<file path="config.mk">
export PLATFORM = asap7
export DESIGN_NAME = servo_ramp_ctrl
export DESIGN_NICKNAME = d
export VERILOG_FILES = /design/src/rtl/servo_pkg.sv /design/src/rtl/servo_ms_tick.sv /design/src/rtl/servo_ramp_ctrl.sv
export SDC_FILE = /design/constraint.sdc
export NUM_CORES = 1
export LEC_CHECK = 0
export BUFFER_PORTS_ARGS = -buffer_cell BUFx2_ASAP7_75t_R
export CAP_MARGIN = 10
export CORE_ASPECT_RATIO = 0.6
export CORE_UTILIZATION = 61
export CORNER = TC
export CTS_CLUSTER_DIAMETER = 10
export DETAILED_ROUTE_END_ITERATION = 10
export PLACE_DENSITY = 0.88
export SETUP_SLACK_MARGIN = 15.0
export SLEW_MARGIN = 20
export SYNTH_ARGS = -nofsm -noshare
export SYNTH_HDL_FRONTEND = slang
export SYNTH_SLANG_ARGS = --single-unit
</file>
<file path="constraint.sdc">
# times in ps, capacitances in fF
create_clock -name clk_i -period 890 [get_ports clk_i]
set_input_delay 267 -clock clk_i [delete_from_list [all_inputs] [get_ports clk_i]]
set_output_delay 267 -clock clk_i [all_outputs]
set_load 3 [all_outputs]
</file>
<file path="src/rtl/servo_pkg.sv">
// Shared servo constants, state encoding and the ms tick helper.
package servo_pkg;

  localparam int unsigned MS = 1_000_000;

  localparam logic [1:0] OFF  = 2'd0;
  localparam logic [1:0] IDLE = 2'd1;
  localparam logic [1:0] RAMP = 2'd2;

  typedef enum logic [1:0] {
    ST_OFF  = OFF,
    ST_IDLE = IDLE,
    ST_RAMP = RAMP
  } state_t;

  // Terminal count of the ms counter; the tick period is this value plus one.
  function automatic int unsigned MS_TICKS(input int unsigned clk_per_ns);
    return MS / clk_per_ns;
  endfunction

endpackage

</file>
<file path="src/rtl/servo_ms_tick.sv">
// ms tick and per-update pulse generator; tick_o/upd_o are 1-cycle pulses, no backpressure.
// clr_i restarts both counters so the next update lands a full STEP_MS ticks later.
module servo_ms_tick
  import servo_pkg::*;
#(
  parameter int unsigned CLK_PER_NS = 40,
  parameter int unsigned STEP_MS    = 20
) (
  input  logic clk_i,
  input  logic rst_i,
  input  logic clr_i,
  output logic tick_o,
  output logic upd_o
);

  localparam int unsigned TC = MS_TICKS(CLK_PER_NS);
  localparam int unsigned TW = (TC > 0) ? $clog2(TC + 1) : 1;
  localparam int unsigned UW = (STEP_MS > 1) ? $clog2(STEP_MS) : 1;

  logic [TW-1:0] tick_cnt;
  logic [UW-1:0] upd_cnt;

  assign tick_o = (tick_cnt == TW'(TC));
  assign upd_o  = tick_o && (upd_cnt == UW'(STEP_MS - 1));

  always_ff @(posedge clk_i) begin
    if (rst_i || clr_i) begin
      tick_cnt <= '0;
      upd_cnt  <= '0;
    end else begin
      if (tick_o) begin
        tick_cnt <= '0;
        if (upd_o) upd_cnt <= '0;
        else       upd_cnt <= upd_cnt + 1'b1;
      end else begin
        tick_cnt <= tick_cnt + 1'b1;
      end
    end
  end

endmodule

</file>
<file path="src/rtl/servo_ramp_ctrl.sv">
// Rate-limited servo target tracker: position_o moves at most STEP per update period, done_o is registered.
// Commands are accepted any cycle the block is enabled; a new command simply replaces the target.
module servo_ramp_ctrl
  import servo_pkg::*;
#(
  parameter int unsigned CLK_PER_NS = 40,
  parameter int unsigned N          = 8,
  parameter int unsigned STEP_MS    = 20,
  parameter int unsigned STEP       = 4,
  parameter int unsigned INIT_POS   = 2 ** (N - 1)
) (
  input  logic         clk_i,
  input  logic         rst_i,
  input  logic         enable_i,
  input  logic         cmd_valid_i,
  input  logic [N-1:0] cmd_target_i,
  output logic         cmd_ready_o,
  output logic [N-1:0] position_o,
  output logic         en_o,
  output logic         busy_o,
  output logic         done_o
);

  localparam logic [N:0]   STEP_W = (N + 1)'(STEP);
  localparam logic [N-1:0] STEP_N = N'(STEP);
  localparam logic [N-1:0] INIT_N = N'(INIT_POS);

  state_t        state_q;
  logic [N-1:0]  target_q;
  logic [N-1:0]  position_q;
  logic          done_q;

  logic          tick;
  logic          upd_pulse;
  logic          upd;
  logic          clr;
  logic          accept;
  logic [N-1:0]  eff_target;
  logic signed [N:0] diff;
  logic [N:0]    mag;
  logic          near;
  logic [N-1:0]  next_pos;

  assign cmd_ready_o = enable_i && (state_q != ST_OFF);
  assign accept      = cmd_valid_i && cmd_ready_o;
  assign en_o        = (state_q != ST_OFF);
  assign busy_o      = (state_q == ST_RAMP);
  assign done_o      = done_q;
  assign position_o  = position_q;

  // Counters idle at zero while off, and restart when a ramp begins from rest.
  assign clr = (state_q == ST_OFF)
            || ((state_q == ST_IDLE) && accept && (cmd_target_i != position_q));

  servo_ms_tick #(
    .CLK_PER_NS (CLK_PER_NS),
    .STEP_MS    (STEP_MS)
  ) u_tick (
    .clk_i  (clk_i),
    .rst_i  (rst_i),
    .clr_i  (clr),
    .tick_o (tick),
    .upd_o  (upd_pulse)
  );

  assign upd = tick && upd_pulse;

  // A retarget landing on an update edge steps toward the new target.
  assign eff_target = accept ? cmd_target_i : target_q;
  assign diff       = $signed({1'b0, eff_target}) - $signed({1'b0, position_q});
  assign mag        = diff[N] ? $unsigned(-diff) : $unsigned(diff);
  assign near       = (mag <= STEP_W);

  always_comb begin
    next_pos = eff_target;
    if (!near) begin
      if (diff[N]) next_pos = position_q - STEP_N;
      else         next_pos = position_q + STEP_N;
    end
  end

  always_ff @(posedge clk_i) begin
    if (rst_i) begin
      state_q    <= ST_OFF;
      position_q <= INIT_N;
      target_q   <= INIT_N;
      done_q     <= 1'b0;
    end else begin
      done_q <= 1'b0;
      if (!enable_i) begin
        state_q <= ST_OFF;
      end else begin
        case (state_q)
          ST_OFF: begin
            state_q <= ST_IDLE;
          end
          ST_IDLE: begin
            if (accept) begin
              target_q <= cmd_target_i;
              if (cmd_target_i == position_q) done_q  <= 1'b1;
              else                            state_q <= ST_RAMP;
            end
          end
          ST_RAMP: begin
            if (accept) target_q <= cmd_target_i;
            if (accept && (cmd_target_i == position_q)) begin
              state_q <= ST_IDLE;
              done_q  <= 1'b1;
            end else if (upd) begin
              position_q <= next_pos;
              if (near) begin
                state_q <= ST_IDLE;
                done_q  <= 1'b1;
              end
            end
          end
          default: begin
            state_q <= ST_OFF;
          end
        endcase
      end
    end
  end

endmodule

</file>
Word level (Yosys, flattened, before mapping) --
Index checks and enable logic that the tools add are counted.
Cells by class: reduce and logical (&&, ||, !) cells 17, add/subtract/negate cells 6, muxes and demuxes 17, bitwise operators 2, order comparisons 1, eq/ne operators 10
Operators by type and width (number):
- two-way mux 8 bit | 3
- adder 15 x 1 -> 15 bit, second input constant | 1
- equality test 15 bit, second input constant | 1
- two-way mux 2 bit | 5
- <= comparator 9 x 3 -> 1 bit, second input constant | 1
- two-way mux 9 bit | 1
- negation 9 bit | 1
- subtractor 8 x 8 -> 9 bit | 1
- adder 8 x 3 -> 8 bit, second input constant | 1
- equality test 8 bit | 1
- inequality test 8 bit | 1
- AND reduction 4 bit | 2
- subtractor 8 x 3 -> 8 bit, second input constant | 1
- logical AND 1 bit | 7
- inequality test 3 x 1 -> 1 bit, second input constant | 2
- one-hot mux 2 bit (3 select lines) | 1
- OR reduction 2 bit | 3
- adder 5 x 1 -> 5 bit, second input constant | 1
- equality test 5 bit, second input constant | 1
- two-way mux 1 bit | 5
- two-way mux 5 bit | 1
- inequality test 2 bit, second input constant | 2
- equality test 2 x 1 -> 1 bit, second input constant | 1
- equality test 2 bit, second input constant | 1
- 6 further kinds | 8
Word-level totals: bits of input ports 12, bits in registers 39, output and inout bits 12

Longest topological paths before layout --
Gate-level depths: netlist (run 1).
depth after elaboration 12, depth in mapped cells 17

Cells and area by module --
A second synthesis (run 1) with hierarchy kept.
Unflattened totals: cells, all modules 418, area, all modules 51.132 µm²
By module, submodules not included:
- servo_ramp_ctrl | area each 35.808 µm², times used 1, cells an instance 301
- servo_ms_tick | area each 15.324 µm², times used 1, cells an instance 117

Worst setup path after synthesis (run 1) --
OpenSTA, ideal clock, no wires.
kind input port to flip-flop, from input enable_i, to register position_q[7], in the netlist position_o[7], setup slack 159.2 ps, arrival 713.3 ps, required time 872.5 ps, buffers on the path 1, stages 16, setup time 17.5 ps, cells stage by stage NAND2x2 BUFx3 OA211x2 OR4x1 OR3x1 AO21x2 OAI21x1 INVx2 FAx1 INVx1 FAx1 OR4x2 OA21x2 XNOR2x2 NOR3x1 OR3x1
On the way: word-level cells in the longest chain between the ends 8, elaborated cells on any way between the ends 12
Ends and longest elaborated chain:
- start, declared | RTL line servo_ramp_ctrl.sv:14 | input logic enable_i,
- logical AND 1 bit | RTL line servo_ramp_ctrl.sv:44 | assign cmd_ready_o = enable_i && (state_q != ST_OFF);
- logical AND 1 bit | RTL line servo_ramp_ctrl.sv:45 | assign accept = cmd_valid_i && cmd_ready_o;
- two-way mux 8 bit
- subtractor 8 x 8 -> 9 bit | RTL line servo_ramp_ctrl.sv:70 | assign diff = $signed({1'b0, eff_target}) - $signed({1'b0, position_q});
- negation 9 bit | RTL line servo_ramp_ctrl.sv:71 | assign mag = diff[N] ? $unsigned(-diff) : $unsigned(diff);
- two-way mux 9 bit | RTL line servo_ramp_ctrl.sv:71
- <= comparator 9 x 3 -> 1 bit | RTL line servo_ramp_ctrl.sv:72 | assign near = (mag <= STEP_W);
- two-way mux 8 bit | RTL line servo_ramp_ctrl.sv:76 | if (!near) begin
- end signal, assigned | RTL line servo_ramp_ctrl.sv:110 | position_q <= next_pos;
- end, declared | RTL line servo_ramp_ctrl.sv:30 | logic [N-1:0] position_q;
Several ways; a longest one is shown, not always the timed one. A chain may end at the register's enable or synchronous reset.

Final worst setup path (run 1) --
Same ends and word-level chain as after synthesis.

==> results of run 1 <==
[Yosys cell counts, drive strengths merged, types with 4 or more instances]
library cell	count
NAND2	32
AND2	13
OAI21	7
OR3	33
AND3	31
BUF	17
OR2	16
OA211	20
AND4	13
AO21	25
OR4	12
AO211	5
AOI211	4
NOR2	11
XOR2	11
DFFHQN	39
INV	40
XNOR2	9
OA21	11
[power groups by stage]
stage               combinational (mW)  clock [mW]  sequential (mW)
floorplan                       0.0299           0           0.0553
global placement                0.0323           0           0.0554
detailed placement              0.0327           0           0.0554
CTS                             0.0328      0.0354           0.0532
global route                    0.0344      0.0372           0.0532
finish                          0.0330      0.0355           0.0532
[path summary, 6_finish.rpt]
path         depth (start not counted)                      startpoint                             end
max                                 16                        enable_i      position_o[7]$_SDFFE_PP1P_
min                                  2  u_tick.tick_cnt[12]$_SDFF_PP0_  u_tick.tick_cnt[12]$_SDFF_PP0_
max reg2reg                         16         state_q[0]$_SDFFE_PP0P_      position_o[7]$_SDFFE_PP1P_
min reg2reg                          2  u_tick.tick_cnt[12]$_SDFF_PP0_  u_tick.tick_cnt[12]$_SDFF_PP0_
[stage by stage]
stage	utilization, %	hold slack [ps]	worst slack, ps	power, mW
finish	66.1	69.1	147	0.122
global route	66.1	71.5	133	0.125
CTS	66.1	69.2	154	0.121
detailed placement	64.9	68.9	89.0	0.0882
global placement	64.9	68.5	105	0.0877
floorplan	-	66.4	159	0.0852
[flip-flops by register name, summed over array words and instances (netlist names)]
register / flops
target_q: 8
done_o: 1
u_tick.tick_cnt: 15
u_tick.upd_cnt: 5
state_q: 2
position_o: 8
[metal layers]
layer / up-vias / wire length, microns / GRT usage [%]
M1: 1343 / - / -
M2: 1795 / 338 / 26.2
M3: 281 / 390 / 16.8
M4: 27 / 153 / 4.65
M5: 0 / 22 / 2.24
M6: 0 / 0 / 0
M7: - / 0 / 0
[kinds of logic (layout without fill, tap and decap cells)]
group,count (synthesis),in the layout,share of synthesized area [%]
simple gates,171,171,36.5
compound gates,82,82,21.9
buf+inv,57,72,7.87
flops,39,39,25.4
xor+xnor,20,20,7.15
fa+ha+maj,3,3,1.20
[critical path: stages]
cell and delay, ps:
BUFx2_ASAP7_75t_R 36, NAND2x2_ASAP7_75t_R 30, OA211x2_ASAP7_75t_R 43, OR4x1_ASAP7_75t_R 51, OR3x1_ASAP7_75t_R 34, AO21x2_ASAP7_75t_R 31
OAI21x1_ASAP7_75t_R 29, INVx2_ASAP7_75t_R 32, FAx1_ASAP7_75t_R 44, INVx1_ASAP7_75t_R 22, FAx1_ASAP7_75t_R 43, OR4x2_ASAP7_75t_R 31
OA21x2_ASAP7_75t_R 22, XNOR2x2_ASAP7_75t_R 35, NOR3x1_ASAP7_75t_R 14, OR3x1_ASAP7_75t_R 18
[cell type report]
type / instances / area, sq um / area share [%]
inverters: 40 / 1.84 / 3.89
well taps: 48 / 1.40 / 2.96
multi-input cells: 276 / 29.9 / 63.4
flip-flops and latches: 39 / 11.4 / 24.1
repair buffers: 24 / 1.76 / 3.74
clock buffers: 6 / 0.714 / 1.51
clock inverters: 2 / 0.175 / 0.371
==> impl_summary.txt, run 1 <==
----------------------------------------------------
[Clock tree]
  Clk slew on worst S/H paths ... 27 ps
  Total CTS buffers ... 5
  Post-CTS Setup Inserts ... 0
  Clock network latency to the later pin of the worst-skew pair ... 59 ps
  Number of instances resized during post-cts repair ... 0
  Number of clock sinks ... 39
  Number of buffers on the longest clock path ... 2
  Post-CTS Hold Fix Bufs ... 0
  Clock Tree Root ... BUFx4_ASAP7_75t_R
  TritonCTS clock tree ... done
  CTS H-tree lvls ... 2

[Floorplan]
  Die span in y ... 8.64 microns
  CORE AREA ... 71.4 sq um
  Die Footprint ... 113 sq um
  Total I/O pin count ... 24
  Die Wd ... 13.1 microns
  Initial core utilization ... 62.8%
  Number of standard-cell rows in the floorplan ... 24

[Power and ir drop]
  Power dissipated by switching net loads ... 0.0389 mW
  Comb power frac ... 27.1%
  Leakage Power ... 45.6 nW
  Flop pwr share ... 43.7%
  Switching fraction of total power ... 32.0%
  Share of total power in the clock network ... 29.2%
  Worst-case vdd ir drop ... 1.20 mV
  Internal power ... 0.0827 mW
  P per Cell Area ... 2580 nW/um^2

[Finish]
  Most common cell after layout, fill and taps aside ... DFFHQNx1_ASAP7_75t_R
  Final antenna diode count ... 0
  Count of filler cells inserted in the layout ... 355
  Summed area of non-filler cells in the final layout ... 47.2 sq um
  Top library cells by usage in the layout, fill and taps aside ... DFFHQNx1_ASAP7_75t_R (39), INVx1_ASAP7_75t_R (36), OR3x1_ASAP7_75t_R (32)
  Post-route non-filler standard cell count ... 435
  Area delta synth->final ... 5.27%
  Fraction of layout cells with a size suffix above 1 ... 35.7%
  Number of nets in the layout ... 400

[Worst setup path]
  Kind of critical path ... in2reg
  Startpoint class of the critical path ... input port
  Worst setup slack for register-to-register paths ... 291 ps
  Data arrival at the endpoint of the critical path ... 790 ps
  Critical path required time ... 936 ps
  Largest driver fanout on the critical path ... 14
  Crit end category ... flop

[Logic synthesis]
  Prevailing post-synth register cell ... DFFHQNx1_ASAP7_75t_R
  Largest area contributor in the netlist ... DFFHQNx1_ASAP7_75t_R
  Cell count after synthesis ... 372
  Fraction of synthesis flops using an asynchronous set or reset pin ... 0%
  Fraction of the yosys area taken by sequential cells ... 25.4%
  Count of yosys warnings during synthesis ... 1
  Average size of a mapped cell ... 0.121 sq um
  Number of flip-flops and latches in the synthesized netlist ... 39
  Post-synth cell types ... 46
  Area share of the largest cell type after synthesis ... 25.4%
  Post-synthesis instance area ... 44.8 sq um
  Net count after synthesis ... 386
  Top post-synthesis cells by area ... DFFHQNx1_ASAP7_75t_R (25%), OR3x1_ASAP7_75t_R (6.2%), AND3x1_ASAP7_75t_R (6.0%)

[Timing]
  Setup violations, final ... 0
  Worst max-slew margin expressed relative to the limit ... 63.6%
  Timing-limited maximum frequency ... 1.35 GHz
  Final total negative setup slack ... 0 ps
  Count of endpoints failing hold in the final timing report ... 0
  RSZ-0062 raised after global routing ... false
  Slew at the pin closest to its max-slew limit ... 117 ps
  Worst setup skew after layout ... 4.28 ps
  Final Max Slew Viols ... 0
  Fraction of the cycle the final worst path needs ... 83.5%
  Clock period minus worst slack ... 743 ps

[Worst hold path]
  Class of the most critical hold timing path ... reg2reg

[Placement]
  Placed cell area ... 46.3 sq um
  Half-perimeter wire length after detailed placement ... 704 microns
  Buffers added on ports ... 23
  GPL Wtd Cong ... 0.572
  Number of placed cells counting well taps ... 427

[Routing]
  Post-detailed-route DRC marker count ... 0
  Average wire per standard cell ... 2.08 microns
  Final Routed Wirelength ... 905 microns
  Total number of vias ... 3446
  DRC marker count from the first detailed-route iteration ... 141
  Average via count per standard cell ... 7.92
  First-pass iteration count of the detailed router ... 4
  Detail Route Antenna Nets ... 0

[Outcome]
  Outcome ... finished, final reports clean

[Global routing]
  Global-route wire length before repair ... 1.46 mm
  Total grt overflow ... 0
  Maximum number of pins on one net before global-route repair ... 23
  Number of global-route vias before repair ... 3075
  Gr usage total ... 10.2%

[Run]
  Max-cap violation count ... 0

----------------------------------------------------
Power figures use the tool's default switching activity.
==> inputs of run 2 (changes only) <==
- ABC_AREA: not set -> 1
- CORE_UTILIZATION: 61 -> 62
- PLACE_DENSITY: 0.88 -> 0.89
- clock period: 890 -> 730 ps (I/O delays scaled with it)
==> run 2 against run 1 <==
- sequential share of layout area decreased by 4.6 points
- worst setup slack got worse by 65 ps
- largest cell class unchanged
- critical path depth increased by 4
- die area increased by 16%
- total power increased by 72%
- largest power group is now combinational cells
- hold slack got worse by 6.5 ps
- final area increased by 24%
- register-to-register slack got worse by 100 ps
==> impl_summary.txt, run 2 <==
----------------------------------------------------
[Worst setup path]
  Largest driver fanout on the critical path ... 9 (-5)
  Worst Setup SP ... enable_i
  Critical path required time ... 774 ps (-162 ps)
  Largest stage delay on the critical path ... 50 ps (-2 ps)
  Crit path depth ... 20 (+4)
  Worst setup slack for register-to-register paths ... 188 ps (-104 ps)
  Kind of cell with the highest combined delay on the critical path ... simple AND/OR/NAND/NOR gates
  Critical path capture point ... position_o[1]$_SDFFE_PP0P_
  Crit path buf inv count ... 3 (unchanged)
  R2R depth ... 18 (+2)
  Worst flop-to-flop path endpoint ... position_o[1]$_SDFFE_PP0P_
  Startpoint class of the critical path ... input port
  Master of the slowest instance on the critical path ... AOI21x1_ASAP7_75t_R
  Kind of critical path ... in2reg
  Data arrival at the endpoint of the critical path ... 693 ps (-97 ps)
  Worst reg2reg path startpoint ... state_q[1]$_SDFFE_PP0P_
  Cell type with the highest occurrence count on the critical path ... NAND2x2_ASAP7_75t_R
  Crit end category ... flop
  Cell breakdown of the critical path ... BUFx2 -> INVx2 -> AOI21x1 -> NAND2x2 -> NAND2x1 -> AOI21x1 -> NOR2x1 -> NAND2x2 -> OAI21x1 -> AOI21x1 -> BUFx3 -> NAND2x1 -> NAND2x1 -> NAND2x2 -> NOR2x2 -> NAND3x2 -> NOR2x2 -> NAND2x2 -> OAI21x1 -> NOR2x2

[Clock tree]
  Clock network latency to the later pin of the worst-skew pair ... 57 ps (about the same)
  Post-CTS Hold Fix Bufs ... 0 (unchanged)
  TritonCTS clock tree ... done
  Number of clock sinks ... 39 (unchanged)
  Clock Tree Root ... BUFx4_ASAP7_75t_R
  Number of instances resized during post-cts repair ... 0 (unchanged)
  Post-CTS Setup Inserts ... 0 (unchanged)
  Number of buffers on the longest clock path ... 2 (unchanged)
  Total CTS buffers ... 5 (unchanged)
  CTS H-tree lvls ... 2 (unchanged)
  Clk slew on worst S/H paths ... 25 ps (-2 ps)

[Floorplan]
  Initial core utilization ... 64.5% (+1.7 points)
  CORE AREA ... 84.9 sq um (+19%)
  Die Footprint ... 131 sq um (+16%)
  Number of standard-cell rows in the floorplan ... 26 (+8.3%)
  Die span in y ... 9.28 microns (+7.4%)
  Total I/O pin count ... 24 (unchanged)
  Die Wd ... 14.1 microns (+8.1%)

[Finish]
  Fraction of layout cells with a size suffix above 1 ... 23.2% (-12 points)
  Most common cell after layout, fill and taps aside ... INVx1_ASAP7_75t_R
  Summed area of non-filler cells in the final layout ... 58.4 sq um (+24%)
  Top library cells by usage in the layout, fill and taps aside ... INVx1_ASAP7_75t_R (70), NAND2x1_ASAP7_75t_R (65), AOI21x1_ASAP7_75t_R (61)
  Number of nets in the layout ... 517 (+29%)
  Number of flip-flops in the largest register ... 15 (unchanged)
  Most flops, register ... u_tick.tick_cnt
  Final antenna diode count ... 0 (unchanged)
  Area delta synth->final ... 6.57%
  Count of filler cells inserted in the layout ... 436 (+23%)

[Logic synthesis]
  Top post-synthesis cells by area ... DFFHQNx1_ASAP7_75t_R (21%), AOI21x1_ASAP7_75t_R (13%), NAND2x1_ASAP7_75t_R (10%)
  Commonest cells in the netlist ... INVx1_ASAP7_75t_R (70), NAND2x1_ASAP7_75t_R (65), AOI21x1_ASAP7_75t_R (61)
  Largest area contributor in the netlist ... DFFHQNx1_ASAP7_75t_R
  Fraction of the yosys area taken by sequential cells ... 20.8% (-4.6 points)
  Post-synth cell types ... 31 (-33%)
  Net count after synthesis ... 496 (+28%)
  Post-synthesis instance area ... 54.8 sq um (+22%)
  Number of flip-flops and latches in the synthesized netlist ... 39 (unchanged)
  Count of yosys warnings during synthesis ... 1 (unchanged)
  Average size of a mapped cell ... 0.114 sq um (-5.7%)
  Fraction of synthesis flops using an asynchronous set or reset pin ... 0% (unchanged)
  Prevailing post-synth register cell ... DFFHQNx1_ASAP7_75t_R
  Cell count after synthesis ... 482 (+30%)
  Area share of the largest cell type after synthesis ... 20.8% (-4.6 points)
  Most frequent cell after synthesis ... INVx1_ASAP7_75t_R

[Timing]
  Slew at the pin closest to its max-slew limit ... 110 ps (-6.69 ps)
  Fin worst setup slack ... 81.7 ps (-65.1 ps)
  Final total negative setup slack ... 0 ps (unchanged)
  Timing-limited maximum frequency ... 1.54 GHz
  Final Max Slew Viols ... 0 (unchanged)
  RSZ-0062 raised after global routing ... false
  Setup violations, final ... 0 (unchanged)
  Count of endpoints failing hold in the final timing report ... 0 (unchanged)
  Worst max-slew margin expressed relative to the limit ... 65.7% (+2.1 points)
  Worst setup skew after layout ... 3.47 ps (-0.803 ps)
  Clock period minus worst slack ... 648 ps
  Fraction of the cycle the final worst path needs ... 88.8%

[Placement]
  Half-perimeter wire length after detailed placement ... 897 microns (+27%)
  GPL Wtd Cong ... 0.615 (+7.5%)
  Worst setup slack before clock tree synthesis ... 21.7 ps (-67.3 ps)
  Placed cell area ... 57.2 sq um (+23%)
  Buffers added on ports ... 23 (unchanged)

[Routing]
  Average via count per standard cell ... 7.23 (-8.7%)
  Total number of vias ... 4022 (+17%)
  DRC marker count from the first detailed-route iteration ... 54 (-62%)
  First-pass iteration count of the detailed router ... 2 (-2)
  Average wire per standard cell ... 1.91 microns (-8.2%)
  Detail Route Antenna Nets ... 0 (unchanged)
  Post-detailed-route DRC marker count ... 0 (unchanged)
  Final Routed Wirelength ... 1.06 mm (+17%)

[Global routing]
  Global-route wire length before repair ... 1.74 mm (+20%)
  Number of global-route vias before repair ... 3621 (+18%)
  Global routing M2 resource utilization ... 27.5% (+1.3 points)
  Most utilized layer in the global route result ... M2
  M4 track demand over resource ... 3.84% (-0.81 points)
  Gr usage total ... 10.3% (+0.12 points)
  Total grt overflow ... 0 (unchanged)
  M3 usage ... 17.3% (+0.47 points)
  Maximum number of pins on one net before global-route repair ... 15 (-35%)

[Run]
  Max-cap violation count ... 0 (unchanged)

[Power and ir drop]
  Leakage Power ... 50.5 nW (+11%)
  Worst-case vdd ir drop ... 1.10 mV (-8.6%)
  P per Cell Area ... 3580 nW/um^2 (+39%)

[Worst hold path]
  Class of the most critical hold timing path ... reg2reg

[Outcome]
  Outcome ... finished, final reports clean

----------------------------------------------------
==> run 2: changes by cell type after synthesis, moves of 27 or more <==
cell and change:
INVx1_ASAP7_75t_R +34, NAND2x1_ASAP7_75t_R +34, OAI21x1_ASAP7_75t_R +32, NOR2x1_ASAP7_75t_R +27, OR3x1_ASAP7_75t_R -29, AOI21x1_ASAP7_75t_R +60
==> run 2: layout make-up <==
| type | count | area, sq um | area share, % |
|---|---|---|---|
| flip-flops and latches | 39 | 11.4 | 19.5 |
| multi-input cells | 349 | 38.5 | 66.0 |
| clock buffers | 8 | 1.18 | 2.02 |
| inverters | 80 | 3.66 | 6.27 |
| repair buffers | 28 | 2.11 | 3.62 |
| well taps | 52 | 1.52 | 2.60 |
==> run 2: where the power goes <==
group          internal [mW]  total [mW]  switching [mW]
logic                 0.0315      0.0905          0.0589
clock network         0.0310      0.0532          0.0222
registers             0.0640      0.0652         0.00117
total                  0.127       0.209          0.0823
==> run 2: worst min-delay path by stage <==
stage / startpoint / endpoint / depth (start not counted)
floorplan: u_tick.tick_cnt[14]$_SDFF_PP0_ / u_tick.tick_cnt[14]$_SDFF_PP0_ / 1
global placement: u_tick.tick_cnt[14]$_SDFF_PP0_ / u_tick.tick_cnt[14]$_SDFF_PP0_ / 1
detailed placement: u_tick.tick_cnt[14]$_SDFF_PP0_ / u_tick.tick_cnt[14]$_SDFF_PP0_ / 1
CTS: u_tick.tick_cnt[14]$_SDFF_PP0_ / u_tick.tick_cnt[14]$_SDFF_PP0_ / 1
global route: u_tick.tick_cnt[14]$_SDFF_PP0_ / u_tick.tick_cnt[14]$_SDFF_PP0_ / 1
finish: u_tick.tick_cnt[14]$_SDFF_PP0_ / u_tick.tick_cnt[14]$_SDFF_PP0_ / 1
==> run 2: stage by stage <==
stage / utilization, % / std cells / total power, mW / hold slack, ps
after floorplan: - / 482 / 0.148 / 60.9
after global placement: 67.4 / 548 / 0.157 / 61.9
after detailed placement: 67.4 / 548 / 0.158 / 61.9
after CTS: 68.8 / 556 / 0.209 / 62.2
after global routing: 68.8 / 556 / 0.214 / 65.2
final: 68.8 / 556 / 0.209 / 62.7
==> run 2: cells by family after synthesis <==
kind of cell               count (synthesis)  synth area share (%)
AOI/OAI and AO/OA                        130                  26.4
DFF                                       39                  20.8
xor gates and xnor gates                  22                  6.44
buffers and inverters                     94                  8.89
and+or+nand+nor                          195                  36.8
adders and majority gates                  2                 0.745
==> run 2: layer usage <==
layer	part of all wire [%]	wire (microns)	up-vias
M1	-	-	1586
M2	42	444	2148
M3	42	444	270
M4	15	156	18
M5	1.5	16	0
M6	0	0	0
M7	0	0	-
==> inputs of run 3 (changes only) <==
- SYNTH_HIERARCHICAL: not set -> 1
- SYNTH_MINIMUM_KEEP_SIZE: not set -> 0
==> run 3 against run 2 <==
- clock skew fell by 0.49 ps
- global-route usage rose by 0.52 points
- register-to-register slack got worse by 42 ps
- synthesized cell count rose by 11%
- routed wire length rose by 13%
- sequential power barely moved
- first-iteration DRC count rose by 41%
- final area rose by 9.4%
- largest cell class unchanged
==> impl_summary.txt, run 3 <==
----------------------------------------------------
[Power and ir drop]
  P per Cell Area ... 2820 nW/um^2 (-21%)
  Leakage Power ... 54.5 nW (+8.1%)
  Worst-case vdd ir drop ... 1.07 mV (-2.9%)

[Worst setup path]
  Kind of critical path ... in2reg
  Data arrival at the endpoint of the critical path ... 688 ps (-5 ps)
  Master of the slowest instance on the critical path ... XOR2x2_ASAP7_75t_R
  Critical path required time ... 774 ps (about the same)
  Largest stage delay on the critical path ... 52 ps (+2 ps)
  Worst setup slack for register-to-register paths ... 145 ps (-42 ps)
  Startpoint class of the critical path ... input port
  Crit end category ... flop
  Cell breakdown of the critical path ... BUFx2 -> INVx2 -> AOI21x1 -> BUFx3 -> NAND2x2 -> NAND2x1 -> NAND2x1 -> XOR2x2 -> NOR2x2 -> INVx2 -> OAI21x1 -> NAND2x2 -> OAI21x1 -> NOR2x1 -> OAI21x1 -> NOR2x2 -> NAND2x2 -> AND2x4 -> NOR2x2
  R2R depth ... 17 (-1)
  Largest driver fanout on the critical path ... 15 (+6)

[Floorplan]
  Die Footprint ... 143 sq um (+9.3%)
  Initial core utilization ... 63.3% (-1.2 points)
  Total I/O pin count ... 24 (unchanged)
  Die span in y ... 9.68 microns (+4.3%)
  CORE AREA ... 96.3 sq um (+13%)
  Die Wd ... 14.8 microns (+4.7%)
  Number of standard-cell rows in the floorplan ... 28 (+7.7%)

[Clock tree]
  Clock network latency to the later pin of the worst-skew pair ... 56 ps (about the same)
  Clk slew on worst S/H paths ... 24 ps (about the same)
  Post-CTS Hold Fix Bufs ... 0 (unchanged)
  CTS H-tree lvls ... 2 (unchanged)
  Total CTS buffers ... 5 (unchanged)
  Number of buffers on the longest clock path ... 2 (unchanged)
  Number of clock sinks ... 39 (unchanged)
  Clock Tree Root ... BUFx4_ASAP7_75t_R
  Number of instances resized during post-cts repair ... 0 (unchanged)
  Post-CTS Setup Inserts ... 0 (unchanged)
  TritonCTS clock tree ... done

[Timing]
  Clock period minus worst slack ... 644 ps (-4.53 ps)
  Fraction of the cycle the final worst path needs ... 88.2% (-0.62 points)
  Final Max Slew Viols ... 0 (unchanged)
  Worst setup skew after layout ... 2.99 ps (-0.489 ps)
  Final total negative setup slack ... 0 ps (unchanged)
  Timing-limited maximum frequency ... 1.55 GHz (+0.70%)
  Slew at the pin closest to its max-slew limit ... 135 ps (+25.3 ps)
  Setup violations, final ... 0 (unchanged)
  RSZ-0062 raised after global routing ... false
  Fin worst setup slack ... 86.2 ps (+4.53 ps)
  Count of endpoints failing hold in the final timing report ... 0 (unchanged)
  Worst max-slew margin expressed relative to the limit ... 57.8% (-7.9 points)

[Global routing]
  Gr usage total ... 10.8% (+0.52 points)
  Global-route wire length before repair ... 1.96 mm (+13%)
  Number of global-route vias before repair ... 4141 (+14%)
  Total grt overflow ... 0 (unchanged)
  Maximum number of pins on one net before global-route repair ... 16 (+1)

[Logic synthesis]
  Most frequent cell after synthesis ... NAND2x1_ASAP7_75t_R
  Post-synthesis instance area ... 61.0 sq um (+11%)
  Number of flip-flops and latches in the synthesized netlist ... 39 (unchanged)
  Net count after synthesis ... 550 (+11%)
  Fraction of the yosys area taken by sequential cells ... 18.6% (-2.1 points)
  Commonest cells in the netlist ... NAND2x1_ASAP7_75t_R (82), INVx1_ASAP7_75t_R (69), AOI21x1_ASAP7_75t_R (67)
  Post-synth cell types ... 33 (+6.5%)
  Fraction of synthesis flops using an asynchronous set or reset pin ... 0% (unchanged)
  Count of yosys warnings during synthesis ... 33 (+32)
  Prevailing post-synth register cell ... DFFHQNx1_ASAP7_75t_R
  Cell count after synthesis ... 537 (+11%)
  Largest area contributor in the netlist ... DFFHQNx1_ASAP7_75t_R
  Area share of the largest cell type after synthesis ... 18.6% (-2.1 points)
  Average size of a mapped cell ... 0.114 sq um (about the same)
  Top post-synthesis cells by area ... DFFHQNx1_ASAP7_75t_R (19%), AOI21x1_ASAP7_75t_R (13%), NAND2x1_ASAP7_75t_R (12%)

[Placement]
  Worst setup slack before clock tree synthesis ... 32.1 ps (+10.4 ps)
  Number of placed cells counting well taps ... 604 (+10%)
  Buffers added on ports ... 23 (unchanged)
  Half-perimeter wire length after detailed placement ... 1.01 mm (+13%)
  GPL Wtd Cong ... 0.626 (+1.7%)

[Routing]
  First-pass iteration count of the detailed router ... 4 (+2)
  Post-detailed-route DRC marker count ... 0 (unchanged)
  DRC marker count from the first detailed-route iteration ... 76 (+41%)
  Total number of vias ... 4482 (+11%)
  Detail Route Antenna Nets ... 0 (unchanged)
  Average via count per standard cell ... 7.32 (+1.2%)
  Average wire per standard cell ... 1.96 microns (+2.8%)
  Final Routed Wirelength ... 1.20 mm (+13%)

[Finish]
  Most flops, register ... u_tick/tick_cnt
  Fraction of layout cells with a size suffix above 1 ... 21.6% (-1.6 points)
  Number of nets in the layout ... 568 (+9.9%)
  Register cell area after layout ... 11.4 sq um (unchanged)
  Final antenna diode count ... 0 (unchanged)
  Post-route non-filler standard cell count ... 612 (+10%)
  Count of filler cells inserted in the layout ... 521 (+19%)
  Final core area utilization ... 66.3% (-2.5 points)
  Top library cells by usage in the layout, fill and taps aside ... NAND2x1_ASAP7_75t_R (82), INVx1_ASAP7_75t_R (69), AOI21x1_ASAP7_75t_R (67)
  Most common cell after layout, fill and taps aside ... NAND2x1_ASAP7_75t_R
  Area used by multi-input combinational logic ... 44.3 sq um (+15%)
  Number of flip-flops in the largest register ... 15 (unchanged)
  Area delta synth->final ... 4.68%

[Outcome]
  Outcome ... finished, final reports clean

[Worst hold path]
  Worst Hold Path Cells ... 2 (+1)
  Class of the most critical hold timing path ... reg2reg

[Run]
  Max-cap violation count ... 0 (unchanged)

----------------------------------------------------
[run 3: path summary, 6_finish.rpt]
kind                            startpoint                            end
min reg2reg  u_tick/tick_cnt[1]$_SDFF_PP0_  u_tick/tick_cnt[1]$_SDFF_PP0_
min          u_tick/tick_cnt[1]$_SDFF_PP0_  u_tick/tick_cnt[1]$_SDFF_PP0_
max                               enable_i     position_o[0]$_SDFFE_PP0P_
max reg2reg        state_q[1]$_SDFFE_PP0P_     position_o[0]$_SDFFE_PP0P_
[run 3: logic make-up (layout without fill, tap and decap cells)]
family	after synthesis	after routing	share of synthesized area [%]
and+or+nand+nor	224	224	37.9
AOI/OAI and AO/OA	153	153	28.0
DFF	39	39	18.6
xor gates and xnor gates	24	24	6.31
buffers and inverters	96	115	8.80
adders and majority gates	1	1	0.335
[run 3: critical path, delay by kind of cell]
family / cells / cell delay, ps
compound gates: 4 / 77
xor+xnor: 1 / 52
buf+inv: 4 / 95
simple gates: 10 / 236
[run 3: per-stage QoR]
| step | power, mW | instance area, sq um | hold WS [ps] |
|---|---|---|---|
| after floorplan | 0.137 | 61.0 | 68.7 |
| after global placement | 0.144 | 63.1 | 70.9 |
| after detailed placement | 0.145 | 63.1 | 72.0 |
| after CTS | 0.180 | 63.9 | 72.0 |
| after global routing | 0.186 | 63.9 | 74.5 |
| final | 0.180 | 63.9 | 71.7 |
[run 3: where the power goes]
part	switching, mW	internal, mW	total [mW]
combinational	0.0521	0.0261	0.0782
clock	0.0221	0.0149	0.0370
sequential	0.00109	0.0641	0.0652
[run 3: cell type report]
| class | instances | share of cell area (%) |
|---|---|---|
| Clock buffer | 6 | 0.913 |
| Tap cell | 56 | 2.56 |
| Inverter | 79 | 5.87 |
| Timing Repair Buffer | 28 | 3.31 |
| Multi-Input combinational cell | 402 | 69.3 |
| Clock inverter | 2 | 0.228 |
| Sequential cell | 39 | 17.8 |
[run 3: metal layers]
layer | up-vias | GRT usage, % | wire length, microns
M7 | - | 0 | 0
M6 | 0 | 0 | 0
M5 | 0 | 1.32 | 19
M4 | 21 | 3.31 | 179
M3 | 307 | 19.7 | 526
M2 | 2396 | 27.8 | 477
M1 | 1758 | - | -
